===== src/rtl/serial_sub_pkg.sv =====
// Shared types and defaults for the bit-serial subtractor.
package serial_sub_pkg;

  localparam int DEFAULT_WIDTH = 8;

  typedef enum logic [1:0] {
    IDLE  = 2'd0,
    SHIFT = 2'd1,
    DONE  = 2'd2
  } state_t;

endpackage


===== src/rtl/full_subtractor.sv =====
// One-bit full subtractor: d = a - b - bin, bout is the borrow into the next bit.
module full_subtractor (
  input  logic a,
  input  logic b,
  input  logic bin,
  output logic d,
  output logic bout
);

  assign d    = a ^ b ^ bin;
  assign bout = (~a & b) | (~(a ^ b) & bin);

endmodule


===== src/rtl/serial_subtractor.sv =====
// Bit-serial subtractor (diff = a - b), LSB first, one full_subtractor cell.
// Optional signed-overflow output when SERIAL_SUB_OVF_EN is defined.
//
// state | meaning
// IDLE  | waiting for start; operands captured on the accepting edge
// SHIFT | one bit step per cycle, WIDTH steps total
// DONE  | one-cycle done pulse; diff/borrow_out valid
module serial_subtractor
  import serial_sub_pkg::*;
#(
  parameter int WIDTH = DEFAULT_WIDTH
) (
  input  logic             clk,
  input  logic             rst_n,
  input  logic             start,
  input  logic [WIDTH-1:0] a,
  input  logic [WIDTH-1:0] b,
  output logic             busy,
  output logic             done,
  output logic [WIDTH-1:0] diff,
`ifdef SERIAL_SUB_OVF_EN
  output logic             ovf,
`endif
  output logic             borrow_out
);

  localparam int CNT_W = (WIDTH > 2) ? $clog2(WIDTH) : 1;
  localparam logic [CNT_W-1:0] CNT_LAST = CNT_W'(WIDTH - 1);

  state_t           state, state_nxt;
  logic [CNT_W-1:0] cnt;
  logic [WIDTH-1:0] a_sr, b_sr, res_sr;
  logic             borrow;
  logic             d_bit, b_next;
  logic             last_step;

`ifdef SERIAL_SUB_OVF_EN
  logic a_msb, b_msb;
`endif

  full_subtractor u_cell (
    .a    (a_sr[0]),
    .b    (b_sr[0]),
    .bin  (borrow),
    .d    (d_bit),
    .bout (b_next)
  );

  assign last_step = (state == SHIFT) && (cnt == CNT_LAST);

  always_ff @(posedge clk or negedge rst_n) begin
    if (!rst_n) state <= IDLE;
    else        state <= state_nxt;
  end

  always_comb begin
    state_nxt = state;
    case (state)
      IDLE:    if (start) state_nxt = SHIFT;
      SHIFT:   if (cnt == CNT_LAST) state_nxt = DONE;
      DONE:    state_nxt = IDLE;
      default: state_nxt = IDLE;
    endcase
  end

  always_comb begin
    busy = (state != IDLE);
    done = (state == DONE);
  end

  always_ff @(posedge clk or negedge rst_n) begin
    if (!rst_n) begin
      cnt    <= '0;
      a_sr   <= '0;
      b_sr   <= '0;
      res_sr <= '0;
      borrow <= 1'b0;
    end else if (state == IDLE && start) begin
      cnt    <= '0;
      a_sr   <= a;
      b_sr   <= b;
      borrow <= 1'b0;
    end else if (state == SHIFT) begin
      cnt    <= cnt + 1'b1;
      a_sr   <= a_sr >> 1;
      b_sr   <= b_sr >> 1;
      res_sr <= {d_bit, res_sr[WIDTH-1:1]};
      borrow <= b_next;
    end
  end

  // Result registers only move on the final step so they hold between operations.
  always_ff @(posedge clk or negedge rst_n) begin
    if (!rst_n) begin
      diff       <= '0;
      borrow_out <= 1'b0;
    end else if (last_step) begin
      diff       <= {d_bit, res_sr[WIDTH-1:1]};
      borrow_out <= b_next;
    end
  end

`ifdef SERIAL_SUB_OVF_EN
  // Operand MSBs are kept from accept time since a_sr/b_sr are shifted out.
  always_ff @(posedge clk or negedge rst_n) begin
    if (!rst_n) begin
      a_msb <= 1'b0;
      b_msb <= 1'b0;
      ovf   <= 1'b0;
    end else if (state == IDLE && start) begin
      a_msb <= a[WIDTH-1];
      b_msb <= b[WIDTH-1];
    end else if (last_step) begin
      ovf <= (a_msb ^ b_msb) & (d_bit ^ a_msb);
    end
  end
`endif

endmodule


===== config.mk =====
export PLATFORM = asap7
export DESIGN_NAME = serial_subtractor
export DESIGN_NICKNAME = d
export VERILOG_FILES = /design/src/rtl/serial_sub_pkg.sv /design/src/rtl/full_subtractor.sv /design/src/rtl/serial_subtractor.sv
export SDC_FILE = /design/constraint.sdc
export NUM_CORES = 1
export LEC_CHECK = 0
export ABC_AREA = 1
export BUFFER_PORTS_ARGS = -buffer_cell BUFx4_ASAP7_75t_R
export CAP_MARGIN = 20
export CORE_ASPECT_RATIO = 0.8
export CORE_MARGIN = 2.5
export CORE_UTILIZATION = 48
export CORNER = TC
export CTS_BUF_LIST = BUFx4_ASAP7_75t_R
export CTS_CLUSTER_SIZE = 30
export DETAILED_ROUTE_END_ITERATION = 6
export HOLD_SLACK_MARGIN = 5.0
export PLACE_DENSITY_LB_ADDON = 0.25
export SLEW_MARGIN = 20
export SYNTH_ARGS = -nofsm -noshare
export SYNTH_HDL_FRONTEND = slang
export SYNTH_HIERARCHICAL = 1
export SYNTH_MINIMUM_KEEP_SIZE = 0
export SYNTH_SLANG_ARGS = --single-unit

===== constraint.sdc =====
# times in ps, capacitances in fF
create_clock -name clk -period 300 [get_ports clk]
set_input_delay 30 -clock clk [delete_from_list [all_inputs] [get_ports clk]]
set_output_delay 30 -clock clk [all_outputs]
set_load 2 [all_outputs]

## Yosys cells after proc, flatten, opt, wreduce, memory -nomap -nowiden

Cells that the tools add are included.
W data, S select, Z words.

| cells by class | value |
|---|---|
| $add $sub $neg | 1 |
| equal/unequal tests | 5 |
| mux-type cells | 11 |
| bitwise gates (word level) | 8 |
| reductions and logical operators | 7 |

Operators by type and width:

| operator | number |
|---|---|
| $mux W8 | 4 |
| $mux W3 | 2 |
| $mux W2 | 2 |
| $pmux W2 S2 | 1 |
| $reduce_and A2 Y1 | 2 |
| $reduce_bool A2 Y1 | 2 |
| $add A3 B1 Y3 const B | 1 |
| $eq A3 B3 Y1 const B | 1 |
| $not A1 Y1 | 3 |
| $and A1 B1 Y1 | 2 |
| $eq A2 B1 Y1 const B | 1 |
| $eq A2 B2 Y1 const B | 1 |
| $logic_and A1 B1 Y1 | 2 |
| $logic_not A2 Y1 | 1 |
| $mux W1 | 2 |
| $ne A2 B1 Y1 const B | 1 |
| $ne A2 B2 Y1 const B | 1 |
| $xor A1 B1 Y1 | 2 |
| $or A1 B1 Y1 | 1 |

| storage, ports and cells | value |
|---|---|
| register bits | 39 |
| word-level logic and storage cells | 40 |

## Logic depth before layout (Yosys ltp)

Gate-level depths: netlist (run 1).

| depth | value |
|---|---|
| word-level depth | 6 |
| gate-level depth with buffers | 6 |
| depth with buffers taken out | 6 |

## By module

The synthesis (run 1) kept the hierarchy.

Modules (own cells, without submodules):

| module | instances | cells each | area each (µm²) |
|---|---|---|---|
| serial_subtractor | 1 | 222 | 32.936 |
| full_subtractor | 1 | 3 | 0.350 |

## Least setup slack after synthesis (run 1)

OpenSTA, ideal clock, no wires.

| path | value |
|---|---|
| path type | reg2reg |
| start point | register state[0] |
| end point | register a_sr[1] |
| data arrival time | 193.9 ps |
| data required time | 273.7 ps |
| slack | 79.8 ps |
| stages on the path, launching flop included | 7 |
| buffers on the path | 2 |
| period minus slack after synthesis | 220.2 ps |
| cell sequence | DFFASRHQNx1 -> BUFx6f -> INVx2 -> OAI21x1 -> BUFx6f -> NAND2x1 -> OAI21x1 |

| between the ends | value |
|---|---|
| cells in the longest elaborated chain, start to end | 3 |
| elaborated cells between the ends (all ways) | 5 |
| those cells by class | 1 x eq/ne; 1 x mux; 3 x reduce/logical |

Ends and longest elaborated chain:

| what | RTL line | text |
|---|---|---|
| from (decl) | serial_subtractor.sv:30 | `state_t state, state_nxt;` |
| from (signal assigned) | serial_subtractor.sv:53 | `else state <= state_nxt;` |
| $logic_not A2 Y1 | serial_subtractor.sv:78 | `end else if (state == IDLE && start) begin` |
| $logic_and A1 B1 Y1 | serial_subtractor.sv:78 |  |
| $mux W8 or $reduce_bool A2 Y1 (tied branches) | -- |  |
| to (signal assigned) | serial_subtractor.sv:85 | `a_sr <= a_sr >> 1;` |
| to (decl) | serial_subtractor.sv:32 | `logic [WIDTH-1:0] a_sr, b_sr, res_sr;` |

Parallel ways exist; a longest one is shown, timed or not.
A chain may end at the register's enable or synchronous reset.

## Final worst setup path (run 1)

| path | value |
|---|---|
| start point | register state[0] |
| end point | output busy |

| between the ends | value |
|---|---|
| cells in the longest elaborated chain, start to end | 1 |

Ends and longest elaborated chain:

| what | RTL line | text |
|---|---|---|
| $reduce_bool A2 Y1 | serial_subtractor.sv:67 | `busy = (state != IDLE);` |
| to (decl) | serial_subtractor.sv:18 | `output logic busy,` |

No other way between the ends.

==> metrics.cfg, run 1 <==
[status]
status = completed

[synth]
ys.flop_type = DFFASRHQNx1
async_flop_share_pct = 100
yosys_warnings = 33
synth_top_area_share_pct = 43.3
ys_seq_area_share_pct = 43.3
ys_types = 22
synth.largest_area_cell = DFFASRHQNx1
ys_ff_latch = 38
synthTopCellsByArea = DFFASRHQNx1 43%, NOR3x1 13%, OAI21x1 8.8%, NAND2x1 8.4%, NOR2x1 6.0%
synth_area_per_cell_um2 = 0.148
ys_top_cells_by_count = 38 x DFFASRHQNx1, 34 x INVx1, 32 x NAND2x1
synth_most_common_cell = DFFASRHQNx1
synth_area_um2 = 33.3
syn_inst = 225

[floorplan]
die_h_um = 12.4
start_util_pct = 51.3
fp-row-count = 26
io_pins = 30
die_x_um = 14.3
die_area_um2 = 178
core-area_um2 = 64.8

[global_routing]
grt_max_degree = 30
track_usage_pct = 4.03
grt_pass1_vias = 1971
grt_pass1_wl_um = 945
grt-ovfl-total = 0

[sta]
relSlewSlack_pct = 59.3
skew_ps = 3.82
setup_violations = 0
tightest_slew_ps = 130
min_period_over_period_pct = 93.0
finalHoldViolations = 0
rsz0062_at_grt = false
fin_tns_setup_ps = 0
slew_viol_final = 0
min_period_ps = 279
max_freq_mhz = 3590

[setup_path]
crit_start = state[0]$_DFFE_PN0P_
reg2reg_slack_ps = 55
cp-endpoint = busy
worstReg2RegStart = state[0]$_DFFE_PN0P_
critPathLaunchType = register
crit_type = register to output pin
crit_arrival_ps = 249
r2r_end = diff[4]$_DFFE_PN0P_
cp_max_fo = 13
reg2reg_depth = 4
required_ps = 270
endpoint_kind = output pin

[power_and_ir_drop]
p_leak_nw = 25.2
p_comb_share_pct = 53.9
power_frac_seq_pct = 35.1
clkPwrFrac_pct = 10.9
total_power_mw = 0.797
p_sw_mw = 0.360
p_sw_share_pct = 45.1
ir_drop_uv = 6320
p_int_mw = 0.437
power_density_mw_per_mm2 = 19500

[layout]
fin_nets = 332
final_layout_size_suffix_gt1_share_pct = 24.0
fin_cells = 365
syn_to_final_growth_pct = 22.6
final_area_um2 = 40.8
antennaDiodeCount = 0

[route]
drc = 0
drtAntennaViolNets = 0
drt_pre_antenna_iters = 2
wl_um = 561
drt-wirelength-per-cell_um = 1.54
drtIter0Drc = 61
wl_m4_um = 43
via_count = 2084
drt-m2-wl_um = 238
wl_m3_um = 252
avgViaCountPerCell = 5.71

[placement]
place.gp.congestion = 0.518
io_buffers = 29
place_area_um2 = 38.5
dpl.hpwl_um = 410
dp.cells = 336

[clocking]
htreeDepth = 2
cts_tree = done
cts_root_buf = BUFx4
cts_resized = 0
cts_buffer_depth = 2
insertion_delay_ps = 56
numCtsBuffers = 5
numClockSinks = 38
path_clk_slew_ps = 24

[flow_run]
drv_cap = 0

[min_path]
hold_class = input port to async pin

## how the worst min path moves through the flow
stage / from / to / slack, ps
global placement: rst_n / res_sr[6]$_DFFE_PN0P_ / 52
detailed placement: rst_n / res_sr[6]$_DFFE_PN0P_ / 52
finish: rst_n / cnt[1]$_DFFE_PN0P_ / 13
global route: rst_n / cnt[1]$_DFFE_PN0P_ / 13
CTS: rst_n / cnt[1]$_DFFE_PN0P_ / 13
floorplan: rst_n / a_sr[0]$_DFFE_PN0P_ / 9
## what timing repair did
item,in CTS,in global routing
hold buffers,19,0
hold endpoints to repair,54,0
endpoints found under the setup margin,0,1
setup buffers,0,2
## layout by cell type (no fill, tap or decap), drive strengths merged
cell type,n
NAND3,9
NAND2,33
NOR3,27
AO21,8
XNOR2,1
BUF,63
OA21,1
DFFASRHQN,38
NOR2,25
AOI21,2
TIEHI,38
INV,40
OAI21,25
AO22,1
OAI22,1
FA,1
## cells by family (layout without fill, tap and decap cells)
group           count (synthesis)  after routing  share of synthesized area [%]
simple gates                   94             94                           33.1
buf+inv                        52            103                           9.64
other cells                     1             38                          0.131
flops                          38             38                           43.3
fa+ha+maj                       1              1                          0.613
xor+xnor                        1              1                          0.482
compound gates                 38             38                           12.7
## flip-flops by register name (all words and copies together) (netlist names)
name and cells:
borrow_out 1, diff 8, res_sr 7, b_sr 8, borrow 1, cnt 3, state 2, a_sr 8
## worst max-delay path: stages (launching register included)
cell	delay (ps)
DFFASRHQNx1	79
NAND2x2	27
BUFx3	44
BUFx4	40
## metal layers
layer / vias up / part of all wire [%] / track usage (%)
M7: - / 0 / 0
M6: 0 / 0 / 0
M5: 0 / 5.0 / 1.48
M4: 25 / 7.7 / 1.76
M3: 85 / 45 / 7.27
M2: 1143 / 42 / 9.16
M1: 831 / - / -
## per-stage QoR
step / setup WS, ps / hold slack [ps] / utilization, %
finish: 21.1 / 12.6 / 63.0
global route: 11.4 / 13.0 / 63.0
CTS: 7.19 / 12.8 / 62.7
detailed placement: 54.4 / 52.1 / 59.4
global placement: 58.6 / 52.2 / 59.4
floorplan: 79.8 / 8.84 / -
## area by class of cell
type	count	area, µm²
multi-input cells	134	15.6
flip-flops and latches	38	14.4
clock buffers	6	0.612
tie cells	38	1.66
well taps	52	1.52
fillers	368	24.0
clock inverters	2	0.117
inverters	38	1.75
repair buffers	57	5.13
## power by group through the flow
stage | Clock (mW) | Combinational (mW) | Sequential, mW
2_1_floorplan | 0 | 0.390 | 0.270
3_3_place_gp | 0 | 0.423 | 0.284
3_5_place_dp | 0 | 0.426 | 0.285
4_1_cts | 0.0885 | 0.432 | 0.281
5_1_grt | 0.0937 | 0.454 | 0.285
6_report | 0.0872 | 0.430 | 0.280
Note: power is estimated with default switching activity, not from simulation.
==> run 2: changes to the inputs <==
SYNTH_HIERARCHICAL = unset   (was 1)
SYNTH_MINIMUM_KEEP_SIZE = unset   (was 0)
==> run 2 against run 1 <==
Compared with the run above:
- clock power fell by 0.5%
- first-iteration DRC count fell by 48%
- critical path type unchanged
- power rose by 3.3%
- sequential share of layout area rose by 0.46 points
- worst setup slack improved by 8.0 ps
==> metrics.cfg, run 2 <==
[placement]
io_buffers = 29  ; unchanged
dpl.hpwl_um = 403  ; -1.5%
dp.cells = 341  ; +1.5%
place_area_um2 = 38.2  ; -0.91%
place.gp.congestion = 0.527  ; +1.7%

[global_routing]
grt_pass1_vias = 1972  ; +0.051%
grt_max_degree = 29  ; -3.3%
track_usage_pct = 4.13  ; +0.10 points
grt_pass1_wl_um = 948  ; +0.32%
grt-ovfl-total = 0  ; unchanged

[sta]
max_freq_mhz = 3690  ; +2.9%
min_period_over_period_pct = 90.3  ; -2.7 points
setup_violations = 0  ; unchanged
rsz0062_at_grt = false
finalHoldViolations = 0  ; unchanged
skew_ps = 3.58  ; -0.233 ps
slew_viol_final = 0  ; unchanged
min_period_ps = 271  ; -7.99 ps
tightest_slew_ps = 129  ; -0.771 ps
whs_ps = 11.7  ; -0.892 ps
relSlewSlack_pct = 59.6  ; +0.24 points
fin_tns_setup_ps = 0  ; unchanged

[clocking]
cts_resized = 0  ; unchanged
path_clk_slew_ps = 23  ; about the same
cts_buffer_depth = 2  ; unchanged
insertion_delay_ps = 56  ; about the same
cts_root_buf = BUFx4
numCtsBuffers = 5  ; unchanged
cts_tree = done
numClockSinks = 38  ; unchanged
htreeDepth = 2  ; unchanged

[layout]
fin_cells = 368  ; +0.82%
register_area_um2 = 14.4  ; unchanged
mostFrequentLayoutCells = 38 x INVx1, 38 x DFFASRHQNx1, 38 x TIEHIx1
multi_input_area_um2 = 15.0  ; -3.9%
final_layout_size_suffix_gt1_share_pct = 22.8  ; -1.2 points
fillers = 362  ; -1.6%
final_area_um2 = 40.3  ; -1.3%
antennaDiodeCount = 0  ; unchanged
fin_nets = 335  ; +0.90%
syn_to_final_growth_pct = 23.0
biggestRegsByFlops = a_sr (8), b_sr (8), diff (8)

[synth]
ys_ff_latch = 38  ; unchanged
ys_seq_area_share_pct = 44.0  ; +0.67 points
synth.largest_area_cell = DFFASRHQNx1
synth_area_um2 = 32.8  ; -1.5%
synthTopCellsByArea = DFFASRHQNx1 44%, OAI21x1 9.3%, NOR2x1 9.1%, NAND2x1 8.8%, NOR3x1 7.3%
syn_inst = 228  ; +1.3%
yosys_warnings = 1  ; -97%
ys_top_cells_by_count = 38 x DFFASRHQNx1, 38 x INVx1, 34 x NOR2x1
ys.flop_type = DFFASRHQNx1
synth_top_area_share_pct = 44.0  ; +0.67 points
synth_area_per_cell_um2 = 0.144  ; -2.8%
async_flop_share_pct = 100  ; unchanged
ys_types = 24  ; +9.1%

[route]
drtAntennaViolNets = 0  ; unchanged
wl_um = 553  ; -1.4%
drt-wirelength-per-cell_um = 1.50  ; -2.2%
drc = 0  ; unchanged
avgViaCountPerCell = 5.56  ; -2.6%
via_count = 2047  ; -1.8%
drt_pre_antenna_iters = 3  ; +1
drtIter0Drc = 32  ; -48%

[power_and_ir_drop]
p_sw_mw = 0.366  ; +1.7%
p_sw_share_pct = 44.4  ; -0.71 points
power_density_mw_per_mm2 = 20400  ; +4.6%
ir_drop_uv = 5670  ; -10%
p_int_mw = 0.458  ; +4.6%
p_leak_nw = 25.0  ; -0.94%
p_comb_share_pct = 53.7  ; -0.2 points
power_frac_seq_pct = 35.8  ; +0.7 points
clkPwrFrac_pct = 10.5  ; -0.4 points
total_power_mw = 0.823  ; +3.3%

[floorplan]
die_area_um2 = 176  ; -0.97%
core-area_um2 = 64.4  ; -0.58%
die_h_um = 12.4  ; -0.47%
start_util_pct = 50.9  ; -0.49 points
fp-row-count = 26  ; unchanged
io_pins = 30  ; unchanged
die_x_um = 14.2  ; -0.50%

[setup_path]
crit_type = register to output pin
crit_arrival_ps = 241  ; -8 ps
endpoint_kind = output pin
critPathLaunchType = register
required_ps = 270  ; about the same
cp_max_fo = 8  ; -5

[status]
status = completed

[flow_run]
drv_cap = 0  ; unchanged

[min_path]
hold_class = input port to async pin

==> run 2: cell types whose count changed after synthesis, sizes merged <==
cell,change
BUF,-1
NOR3,-12
AO21,-1
NOR2,+11
INV,+2
AND2,+1
OAI22,+1
XNOR2,-1
NAND2,+1
OAI21,+1
NAND3,+1
==> run 2: logic make-up after synthesis <==
group	share of synthesized area, %
AO/OA/AOI/OAI	13.5
adder cells (fa/ha/maj)	0.623
buffers and inverters	10.1
flip-flops	44.0
other	0.133
AND/OR/NAND/NOR	31.7
==> run 2: area by class of cell <==
cell class | count | share of cell area, %
flip-flops and latches | 38 | 35.7
well taps | 52 | 3.76
inverters | 40 | 4.49
clock buffers | 6 | 1.52
tie cells | 38 | 4.12
repair buffers | 56 | 12.8
clock inverters | 2 | 0.289
multi-input cells | 136 | 37.3
==> run 2: worst paths after layout <==
path / startpoint / to / slack (ps) / cells after the start
min in group clk: b[7] / b_sr[7]$_DFFE_PN0P_ / 15 / 4
hold / removal: rst_n / b_sr[4]$_DFFE_PN0P_ / 12 / 3
setup reg to reg: state[0]$_DFFE_PN0P_ / a_sr[6]$_DFFE_PN0P_ / 50 / 5
hold reg to reg: b_sr[7]$_DFFE_PN0P_ / b_sr[7]$_DFFE_PN0P_ / 60 / 1
setup / recovery: state[0]$_DFFE_PN0P_ / busy / 29 / 3
max in group asynchronous: rst_n / diff[2]$_DFFE_PN0P_ / 221 / 4
==> run 2: critical path, cell delays in order (launching register included) <==
cell         delay (ps)
DFFASRHQNx1          84
BUFx3                45
NAND2x2              23
BUFx4                32
==> run 2: power groups by stage <==
stage               registers [mW]  logic [mW]  clock network (mW)
floorplan                    0.285       0.394                   0
global placement             0.298       0.437                   0
detailed placement           0.299       0.442                   0
CTS                          0.295       0.448              0.0881
global route                 0.300       0.470              0.0932
finish                       0.294       0.442              0.0868
==> run 2: what timing repair did <==
action	in CTS	in global routing
hold buffers	19	0
setup endpoints to repair	0	0
hold endpoints to repair	54	0
setup buffers	0	0
==> run 2: metal layers <==
metal | GRT usage (%) | routed length, µm | vias up
M1 | - | - | 830
M2 | 9.65 | 222 | 1109
M3 | 7.45 | 256 | 86
M4 | 1.55 | 47 | 22
M5 | 1.60 | 26 | 0
M6 | 0 | 0 | 0
M7 | 0 | 0 | -
==> run 2: metrics by stage <==
stage	setup slack (ps)	utilization (%)
6_report	29.1	62.5
4_1_cts	28.0	62.5
5_1_grt	21.0	62.5
3_5_place_dp	50.4	59.3
2_1_floorplan	74.1	-
3_3_place_gp	57.1	59.3
==> run 3: changes to the inputs <==
CORE_ASPECT_RATIO = 1.75   (was 0.8)
CORE_UTILIZATION = 60   (was 48)
clock period = 262 ps   (was 300 ps; I/O delays follow)
==> run 3 against run 2 <==
Compared with the run above:
- critical path depth unchanged
- clock power is 14% higher
- clock-buffer cell count unchanged
- routed wire length is 5.2% higher
- power is 16% higher
- core utilization rose by 16 points
- worst setup slack worse by 11 ps
- sequential share of layout area down 0.65 points
- global-route usage grew 0.75 points
- cell count increased by 5.2%
- register-to-register slack got worse by 29 ps
- cell area is 1.8% higher
- critical path type unchanged
- critical endpoint unchanged
- highest routed layer unchanged
==> metrics.cfg, run 3 (same netlist as run 2, synthesis figures left out) <==
[clocking]
path_clk_slew_ps = 23  ; about the same
htreeDepth = 2  ; unchanged
cts_tree = done
cts_root_buf = BUFx4
numCtsBuffers = 5  ; unchanged
cts_buffer_depth = 2  ; unchanged
insertion_delay_ps = 56  ; about the same
numClockSinks = 38  ; unchanged

[route]
drt_pre_antenna_iters = 2  ; -1
avgViaCountPerCell = 5.44  ; -2.2%
drtAntennaViolNets = 0  ; unchanged
wl_um = 582  ; +5.2%
drtIter0Drc = 78  ; +140%
drt-wirelength-per-cell_um = 1.50  ; about the same
via_count = 2106  ; +2.9%
drc = 0  ; unchanged

[global_routing]
grt_pass1_wl_um = 996  ; +5.1%
track_usage_pct = 4.88  ; +0.75 points
grt_max_degree = 39  ; +34%
grt-ovfl-total = 0  ; unchanged
grt_pass1_vias = 2140  ; +8.5%

[setup_path]
endpoint_kind = output pin
reg2reg_slack_ps = 21  ; -29 ps
required_ps = 236  ; -34 ps
critPathLaunchType = register
reg2reg_depth = 5  ; unchanged
critPathMaxStageDelay_ps = 67  ; -17 ps
crit_type = register to output pin
cp_slowest_cell = DFFASRHQNx1
crit_path_cell_trace = BUFx6f -> NAND2x2 -> BUFx4
crit_arrival_ps = 217  ; -24 ps
cp_max_fo = 16  ; +8

[floorplan]
io_pins = 30  ; unchanged
die_x_um = 10.6  ; -26%
die_area_um2 = 156  ; -11%
die_h_um = 14.8  ; +19%
start_util_pct = 63.0  ; +12 points
core-area_um2 = 52.1  ; -19%
fp-row-count = 35  ; +35%

[layout]
antennaDiodeCount = 0  ; unchanged
final_layout_size_suffix_gt1_share_pct = 23.0  ; +0.24 points
biggestRegsByFlops = a_sr (8), b_sr (8), diff (8)
mostFrequentLayoutCells = 38 x INVx1, 38 x DFFASRHQNx1, 38 x TIEHIx1
finish.utilization_pct = 78.9  ; +16 points
register_area_um2 = 14.4  ; unchanged
syn_to_final_growth_pct = 25.2
fillers = 269  ; -26%
multi_input_area_um2 = 15.0  ; unchanged
fin_nets = 336  ; +0.30%

[placement]
place.gp.congestion = 0.478  ; -9.2%
io_buffers = 29  ; unchanged
dpl.hpwl_um = 445  ; +10%

[power_and_ir_drop]
ir_drop_uv = 13200  ; +130%
power_density_mw_per_mm2 = 23300  ; +14%
p_leak_nw = 25.5  ; +2.1%

[sta]
min_period_over_period_pct = 93.0
tightest_slew_ps = 173  ; +43.4 ps
relSlewSlack_pct = 46.0  ; -14 points
fin_tns_setup_ps = 0  ; unchanged
setup_violations = 0  ; unchanged
min_period_ps = 244
slew_viol_final = 0  ; unchanged
whs_ps = 11.4  ; -0.302 ps
rsz0062_at_grt = false
skew_ps = 3.28  ; -0.307 ps
max_freq_mhz = 4110
finalHoldViolations = 0  ; unchanged

[status]
status = completed

[min_path]
hold_class = input port to register
hold_depth = 4

[flow_run]
drv_cap = 0  ; unchanged

==> run 3: cell count changes in the layout (fill, tap and decap cells not counted), sizes merged <==
cell,before,now
BUF,62,63
==> run 3: power breakdown <==
| part | leakage, nW | internal, mW | switching, mW |
|---|---|---|---|
| Sequential | 6.36 | 0.278 | 0.0570 |
| Combinational | 18.3 | 0.210 | 0.313 |
| Clock | 0.819 | 0.0432 | 0.0554 |
==> run 3: worst paths after layout <==
kind / startpoint / end
min reg2reg: a_sr[7]$_DFFE_PN0P_ / a_sr[7]$_DFFE_PN0P_
max: state[0]$_DFFE_PN0P_ / busy
min in group asynchronous: rst_n / res_sr[7]$_DFFE_PN0P_
max in group asynchronous: rst_n / state[0]$_DFFE_PN0P_
min: a[7] / a_sr[7]$_DFFE_PN0P_
max reg2reg: state[1]$_DFFE_PN0P_ / b_sr[5]$_DFFE_PN0P_
==> run 3: cell type report <==
class                           count  share of cell area [%]
Multi-Input combinational cell    136                    36.6
Clock buffer                        6                    1.49
Timing Repair Buffer               57                    13.1
Tap cell                           70                    4.97
Tie cell                           38                    4.05
Clock inverter                      2                   0.284
Inverter                           40                    4.40
Sequential cell                    38                    35.1
==> run 3: critical path, delay by kind of cell (launching register included) <==
family                 cells  cell delay, ps
flip-flops                 1              67
AND/OR/NAND/NOR            1              24
buffers and inverters      2              68
==> run 3: layer usage <==
| layer | wire length [µm] | vias up | GRT usage (%) | share of wire [%] |
|---|---|---|---|---|
| M7 | 0 | - | 0 | 0 |
| M6 | 0 | 0 | 0 | 0 |
| M5 | 29 | 0 | 2.04 | 5.0 |
| M4 | 51 | 20 | 1.99 | 8.8 |
| M3 | 325 | 89 | 10.9 | 56 |
| M2 | 176 | 1165 | 8.62 | 30 |
| M1 | - | 832 | - | - |
==> run 3: stage by stage <==
| stage | std cells | power, mW | setup slack, ps | instance area (µm²) |
|---|---|---|---|---|
| after floorplan | 265 | 0.778 | 36.1 | 34.4 |
| after global placement | 360 | 0.848 | 18.4 | 38.9 |
| after detailed placement | 360 | 0.857 | 14.1 | 38.9 |
| after CTS | 387 | 0.963 | 16.8 | 41.0 |
| after global routing | 387 | 0.998 | 6.81 | 41.0 |
| final | 387 | 0.956 | 18.4 | 41.0 |
==> run 3: repair_timing <==
item | in CTS | in global routing
gates resized for setup | 0 | 0
endpoints found under the setup margin | 1 | 0
setup buffers | 1 | 0
hold endpoints to repair | 54 | 0
hold buffers | 18 | 0
